File: config.mk
export PLATFORM = ihp-sg13g2
export DESIGN_NAME = imm_encoder_flat
export DESIGN_NICKNAME = d
export VERILOG_FILES = /design/src/rtl/imm_encoder_if.sv /design/src/rtl/imm_encoder.sv /design/src/flat_wrapper.sv
export SDC_FILE = /design/constraint.sdc
export NUM_CORES = 1
export LEC_CHECK = 0
export ABC_AREA = 1
export BUFFER_PORTS_ARGS = -buffer_cell sg13g2_buf_4
export CORE_UTILIZATION = 50
export DETAILED_ROUTE_END_ITERATION = 16
export PLACE_DENSITY = 0.78
export SLEW_MARGIN = 30
export SYNTH_ARGS = -nofsm -noshare
export SYNTH_HDL_FRONTEND = slang
export SYNTH_SLANG_ARGS = --single-unit
export TNS_END_PERCENT = 20
File: constraint.sdc
create_clock -name clk -period 1.1 [get_ports clk]
set_input_delay 0.055 -clock clk [delete_from_list [all_inputs] [get_ports clk]]
set_output_delay 0.055 -clock clk [all_outputs]
set_load 0.02 [all_outputs]
File: src/rtl/imm_encoder_if.sv
// Request/response bundle between the program builder, the immediate
// encoder and instruction memory. The encoder uses the slave side.
interface imm_encoder_if;
    logic        in_valid;
    logic        in_ready;
    logic [2:0]  in_fmt;
    logic [6:0]  in_opcode;
    logic [2:0]  in_funct3;
    logic [4:0]  in_rd;
    logic [4:0]  in_rs1;
    logic [4:0]  in_rs2;
    logic [31:0] in_imm;
    logic        out_valid;
    logic        out_ready;
    logic [31:0] out_instr;
    logic        out_last;
    logic        out_err;

    modport master (
        output in_valid, in_fmt, in_opcode, in_funct3, in_rd, in_rs1, in_rs2, in_imm,
        output out_ready,
        input  in_ready, out_valid, out_instr, out_last, out_err
    );

    modport slave (
        input  in_valid, in_fmt, in_opcode, in_funct3, in_rd, in_rs1, in_rs2, in_imm,
        input  out_ready,
        output in_ready, out_valid, out_instr, out_last, out_err
    );
endinterface

File: src/rtl/imm_encoder.sv
// Registered RV32I immediate encoder: packs an immediate plus register and
// opcode fields into an I/S/B/U/J instruction word, or expands a
// load-immediate into ADDI, LUI or LUI+ADDI.
module imm_encoder (
    input  logic          clk,
    input  logic          rst_n,
    imm_encoder_if.slave  bus
);

    typedef enum logic [1:0] {
        S_IDLE,
        S_EMIT1,
        S_EMIT2
    } state_t;

    typedef enum logic [2:0] {
        F_I    = 3'd0,
        F_S    = 3'd1,
        F_B    = 3'd2,
        F_U    = 3'd3,
        F_J    = 3'd4,
        F_LI   = 3'd5,
        F_RSV6 = 3'd6,
        F_RSV7 = 3'd7
    } fmt_t;

    localparam logic [6:0] OPC_LUI  = 7'h37;
    localparam logic [6:0] OPC_ADDI = 7'h13;

    state_t      state_q, state_d;
    logic        valid_q, valid_d;
    logic [31:0] instr_q, instr_d;
    logic        last_q,  last_d;
    logic        err_q,   err_d;
    logic [31:0] second_q, second_d;
    logic        pend_q,  pend_d;

    fmt_t        fmt;
    logic [31:0] imm;
    logic [6:0]  opc;
    logic [2:0]  f3;
    logic [4:0]  rd;
    logic [4:0]  rs1;
    logic [4:0]  rs2;

    logic        pass;
    logic        two_word;
    logic [31:0] first_word;
    logic [31:0] second_word;
    logic        fits12;
    logic [11:0] lo;
    logic [19:0] hi;

    assign fmt = fmt_t'(bus.in_fmt);
    assign imm = bus.in_imm;
    assign opc = bus.in_opcode;
    assign f3  = bus.in_funct3;
    assign rd  = bus.in_rd;
    assign rs1 = bus.in_rs1;
    assign rs2 = bus.in_rs2;

    assign bus.in_ready  = (state_q == S_IDLE);
    assign bus.out_valid = valid_q;
    assign bus.out_instr = instr_q;
    assign bus.out_last  = last_q;
    assign bus.out_err   = err_q;

    // Range check and pack the request into its first (and optional second) word.
    always_comb begin
        pass        = 1'b0;
        two_word    = 1'b0;
        first_word  = '0;
        second_word = '0;
        fits12      = (imm[31:11] == '0) || (imm[31:11] == '1);
        lo          = imm[11:0];
        // (imm + 0x800) >> 12: the low 11 bits cannot carry, so only imm[11]
        // propagates into the upper field; the 20-bit add wraps like the 32-bit one.
        hi          = imm[31:12] + {19'd0, imm[11]};
        case (fmt)
            F_I: begin
                pass       = fits12;
                first_word = {imm[11:0], rs1, f3, rd, opc};
            end
            F_S: begin
                pass       = fits12;
                first_word = {imm[11:5], rs2, rs1, f3, imm[4:0], opc};
            end
            F_B: begin
                pass       = !imm[0] && ((imm[31:12] == '0) || (imm[31:12] == '1));
                first_word = {imm[12], imm[10:5], rs2, rs1, f3, imm[4:1], imm[11], opc};
            end
            F_U: begin
                pass       = (imm[11:0] == '0);
                first_word = {imm[31:12], rd, opc};
            end
            F_J: begin
                pass       = !imm[0] && ((imm[31:20] == '0) || (imm[31:20] == '1));
                first_word = {imm[20], imm[10:1], imm[11], imm[19:12], rd, opc};
            end
            F_LI: begin
                pass = 1'b1;
                if (fits12) begin
                    first_word = {lo, 5'd0, 3'd0, rd, OPC_ADDI};
                end else if (lo == '0) begin
                    first_word = {hi, rd, OPC_LUI};
                end else begin
                    two_word    = 1'b1;
                    first_word  = {hi, rd, OPC_LUI};
                    second_word = {lo, rd, 3'd0, rd, OPC_ADDI};
                end
            end
            default: pass = 1'b0;
        endcase
    end

    // Handshake sequencing: accept in IDLE, hold words until the consumer takes them.
    always_comb begin
        state_d  = state_q;
        valid_d  = valid_q;
        instr_d  = instr_q;
        last_d   = last_q;
        err_d    = 1'b0;
        second_d = second_q;
        pend_d   = pend_q;
        case (state_q)
            S_IDLE: begin
                if (bus.in_valid) begin
                    if (pass) begin
                        instr_d  = first_word;
                        valid_d  = 1'b1;
                        last_d   = !two_word;
                        second_d = second_word;
                        pend_d   = two_word;
                        state_d  = S_EMIT1;
                    end else begin
                        err_d = 1'b1;
                    end
                end
            end
            S_EMIT1: begin
                if (bus.out_ready) begin
                    if (pend_q) begin
                        instr_d = second_q;
                        last_d  = 1'b1;
                        pend_d  = 1'b0;
                        state_d = S_EMIT2;
                    end else begin
                        valid_d = 1'b0;
                        last_d  = 1'b0;
                        state_d = S_IDLE;
                    end
                end
            end
            S_EMIT2: begin
                if (bus.out_ready) begin
                    valid_d = 1'b0;
                    last_d  = 1'b0;
                    state_d = S_IDLE;
                end
            end
            default: begin
                valid_d = 1'b0;
                last_d  = 1'b0;
                pend_d  = 1'b0;
                state_d = S_IDLE;
            end
        endcase
    end

    // State and output registers; reset discards any pending second word.
    always_ff @(posedge clk or negedge rst_n) begin
        if (!rst_n) begin
            state_q  <= S_IDLE;
            valid_q  <= 1'b0;
            instr_q  <= '0;
            last_q   <= 1'b0;
            err_q    <= 1'b0;
            second_q <= '0;
            pend_q   <= 1'b0;
        end else begin
            state_q  <= state_d;
            valid_q  <= valid_d;
            instr_q  <= instr_d;
            last_q   <= last_d;
            err_q    <= err_d;
            second_q <= second_d;
            pend_q   <= pend_d;
        end
    end

endmodule

File: src/flat_wrapper.sv
// flat-port wrapper written by rule: the top's interface ports become plain ports
module imm_encoder_flat 
  (clk, rst_n, bus_in_valid, bus_in_fmt, bus_in_opcode, bus_in_funct3, bus_in_rd, bus_in_rs1, bus_in_rs2, bus_in_imm, bus_out_ready, bus_in_ready, bus_out_valid, bus_out_instr, bus_out_last, bus_out_err);
  imm_encoder_if bus_i ();
  input  logic clk;
  input  logic rst_n;
  input wire logic [$bits(bus_i.in_valid)-1:0] bus_in_valid;
  input wire logic [$bits(bus_i.in_fmt)-1:0] bus_in_fmt;
  input wire logic [$bits(bus_i.in_opcode)-1:0] bus_in_opcode;
  input wire logic [$bits(bus_i.in_funct3)-1:0] bus_in_funct3;
  input wire logic [$bits(bus_i.in_rd)-1:0] bus_in_rd;
  input wire logic [$bits(bus_i.in_rs1)-1:0] bus_in_rs1;
  input wire logic [$bits(bus_i.in_rs2)-1:0] bus_in_rs2;
  input wire logic [$bits(bus_i.in_imm)-1:0] bus_in_imm;
  input wire logic [$bits(bus_i.out_ready)-1:0] bus_out_ready;
  output wire logic [$bits(bus_i.in_ready)-1:0] bus_in_ready;
  output wire logic [$bits(bus_i.out_valid)-1:0] bus_out_valid;
  output wire logic [$bits(bus_i.out_instr)-1:0] bus_out_instr;
  output wire logic [$bits(bus_i.out_last)-1:0] bus_out_last;
  output wire logic [$bits(bus_i.out_err)-1:0] bus_out_err;
  assign bus_i.in_valid = bus_in_valid;
  assign bus_i.in_fmt = bus_in_fmt;
  assign bus_i.in_opcode = bus_in_opcode;
  assign bus_i.in_funct3 = bus_in_funct3;
  assign bus_i.in_rd = bus_in_rd;
  assign bus_i.in_rs1 = bus_in_rs1;
  assign bus_i.in_rs2 = bus_in_rs2;
  assign bus_i.in_imm = bus_in_imm;
  assign bus_i.out_ready = bus_out_ready;
  assign bus_in_ready = bus_i.in_ready;
  assign bus_out_valid = bus_i.out_valid;
  assign bus_out_instr = bus_i.out_instr;
  assign bus_out_last = bus_i.out_last;
  assign bus_out_err = bus_i.out_err;
  imm_encoder u_core (.clk(clk), .rst_n(rst_n), .bus(bus_i));
endmodule
==> results by group <==
Placement
  – Placed Cells: approximately 770
  – RD Place Congestion: slightly above 0.5
  – Pre-CTS setup slack: -354 ps
  – PortBufs: 99
  – Post-DP HPWL: 14.9 mm
  – Post-DP Area: 9290 sq um

Critical path
  – Slowest-stage cell, CP: nor2_2
  – R2R Path Start: u_core.state_q[0]
  – Worst r2r dst: u_core.bus.out_instr[15]
  – Stages on the worst setup path: 14
  – Critical path endpoint category: flop
  – CP Max Fanout: 8
  – Cell repeated most along the worst path: nand3_1
  – Crit path to: u_core.bus.out_instr[13]
  – Critical path, cell by cell: buf_16, nand2_2, nor2_2, buf_1, and2_1, nand3_1, nand2_2, a21oi_2, nand3_1, nand3_1, buf_4, buf_16, buf_4, o21ai_1
  – Delay-heaviest family, CP: simple AND/OR/NAND/NOR gates
  – Worst Setup Start Kind: primary input
  – Reg2reg setup slack: -50 ps
  – Critical path class: primary input to flop
  – Critical Path Source: bus_in_imm[23]
  – Critical path required time: 1210 ps
  – Max incr delay on CP: 120 ps
  – CP arrival: 1260 ps
  – Reg2reg path depth: 9
  – Bufs and invs on worst path: 5

Floorplanning
  – Die width: 153 um
  – Initial core utilization: 0.522
  – Tap cells: 0
  – Die height: 153 um
  – Die area: 23300 sq um
  – Top Ports: 100
  – Core Rows: 30
  – Core Area: 13300 sq um

Yosys
  – Top post-synthesis cells by area: dfrbpq_1 (40%), nand2_1 (11%), o21ai_1 (8.9%)
  – Distinct cells, synth: 28
  – Syn nets: a little over 600
  – Yosys top cell area share: 0.396
  – Post-synth top cells: nand2_1 (101), inv_1 (73), o21ai_1 (68)
  – YS warnings: 1
  – Top FF cell, synth: dfrbpq_1
  – Mapped Cells: 543
  – Top-count cell post-synth: nand2_1
  – Post-Syn Area: 6930 sq um
  – Seq cells post-synth: 56
  – Leading area contributor after synthesis: dfrbpq_1
  – Syn avg cell area: 12.8 sq um
  – Post-synthesis sequential area ratio: 0.396

Clock tree
  – CTS Buffer Depth: 2
  – CTS tree: done
  – Clk Latency, worst-skew pair: 240 ps
  – Num CTS Buffers: 9
  – CTS HTree Levels: 3
  – Root Driver: buf_4
  – Clk slew on worst S/H paths: 50 ps
  – # clock sinks: 56

Drt
  – Drt wl/cell: 23.3 um
  – DRT Pass-1 Iters: 4
  – WL final: 18.9 mm
  – Via density: roughly 5.7
  – DRC viols: 0
  – Initial drt markers: 388
  – Via count: ~4600
  – Antenna Nets Post-Route: 0

Timing
  – Fin. Hold Viols: 0
  – Rel. slew slack: 0.901
  – RSZ-0062 raised after global routing: yes
  – Period utilization: 1.05
  – Maximum clock rate: 869 MHz
  – Worst-margin pin slew: ~250 ps
  – Fin crit period: 1150 ps
  – Setup violators final: 37
  – Layout Skew: 7.99 ps
  – Max-slew violation count: 0
  – Max-fanout violation count: 0
  – Hold slack: 57.8 ps
  – Slack of the critical path: -50.8 ps
  – Setup TNS: -761 ps

Finish
  – Filler cells: 581
  – ANT cells: 0
  – Final net count: 878
  – Share of post-route cells with drive strength above 1: 0.288
  – Final instance area: about 10000 sq um
  – P&R area growth vs syn: 49.1%
  – Fin cells: 812

Global route
  – Vias in the first global route: 4639
  – Grt ovf: 0
  – Maximum number of pins on one net before global-route repair: 9
  – Initial antenna violation count: 0
  – GRT Util Overall: 0.109
  – First-pass GRT wire length: 29.3 mm

Status
  – Outcome: finished with violations
  – Failing checks: negative setup slack

Power
  – Static Leak: 271 nW
  – Cell area power density: 611 nW/um^2
  – Worst VDD drop: between 10 and 15 mV

Job
  – Maxcap violations: 0

Worst hold path
  – Worst hold stages: 4
  – Class of the worst hold path: primary input to flop
-- cells by family after synthesis --
logic type | Yosys count | share of synthesized area
flops | 56 | 0.396
xor+xnor | 1 | 0.00209
compound gates | 139 | 0.192
simple gates | 251 | 0.301
buf+inv | 96 | 0.109
-- worst min-delay path by stage --
stage | startpoint | slack, ps | end
global placement | bus_out_ready | 220 | u_core.state_q[0]
CTS | rst_n | 20 | u_core.bus.out_instr[29]
finish | bus_in_imm[8] | 60 | u_core.second_q[28]
floorplan | bus_out_ready | 140 | u_core.state_q[0]
detailed placement | bus_out_ready | 230 | u_core.state_q[0]
global route | bus_in_imm[8] | 40 | u_core.second_q[28]
-- worst register-to-register path, stage by stage, from the launching register on --
cell,delay [ps]
dfrbpq_1,190
inv_1,50
nor2_2,140
a22oi_1,120
nand3_1,80
buf_4,130
buf_16,90
buf_4,100
nand2_1,60
o21ai_1,50
-- layout by cell type, fill, tap and decap left out, types with 4 or more instances in the layout --
cell type,synthesis,layout
nand2b_1,9,9
nor2_1,48,30
nand2_1,101,80
dfrbpq_1,56,55
nor2b_1,8,7
a221oi_1,4,4
a21oi_2,1,8
buf_2,1,23
nand3_1,37,37
buf_4,4,107
and2_1,5,5
nand4_1,4,4
nor2_2,12,30
o21ai_1,68,68
dlygate4sd3_1,0,10
buf_1,7,128
inv_2,1,4
inv_1,73,69
buf_16,0,7
a22oi_1,17,17
nand2_2,10,31
a21oi_1,46,39
buf_8,10,16
nor3_1,9,7
-- sequential cells by signal, summed over array words and instances (netlist names) --
register,count
u_core.bus.out_instr,32
u_core.second_q,18
u_core.state_q,2
u_core.bus.out_err,1
u_core.bus.out_last,1
u_core.bus.out_valid,1
u_core.pend_q,1
-- routing by layer --
layer   track usage  vias up  wire length, um
Metal1            -     2363                -
Metal2        0.285     2083             9980
Metal3        0.158      191             7770
Metal4       0.0102        2             1190
Metal5            0        -                4
-- metrics by stage --
stage,total power (W),utilization
6_report,0.00631,0.778
5_1_grt,0.00661,0.778
3_5_place_dp,0.00539,0.699
4_1_cts,0.00621,0.752
3_3_place_gp,0.00535,0.699
2_1_floorplan,0.00440,-
-- power by group --
part | internal [W] | switching (W)
Clock | 0.000302 | 0.000438
Combinational | 0.00100 | 0.000977
Sequential | 0.00340 | 0.000187
Total | 0.00471 | 0.00160
-- cell type report --
cell class / count / area (sq um) / area share
Multi-Input combinational cell: 391 / 3630 / 0.351
Timing Repair Buffer: 282 / 3420 / 0.331
Sequential cell: 56 / 2750 / 0.266
Clock buffer: 9 / 131 / 0.0126
Inverter: 74 / 415 / 0.0402
-- repair_timing --
item,CTS,global route
hold buffers,9,1
pin swaps,27,33
setup buffers,22,4
endpoints found under the hold margin,9,2
setup endpoints to repair,50,54
resized for setup,43,51
Power figures use the tool's default switching activity.
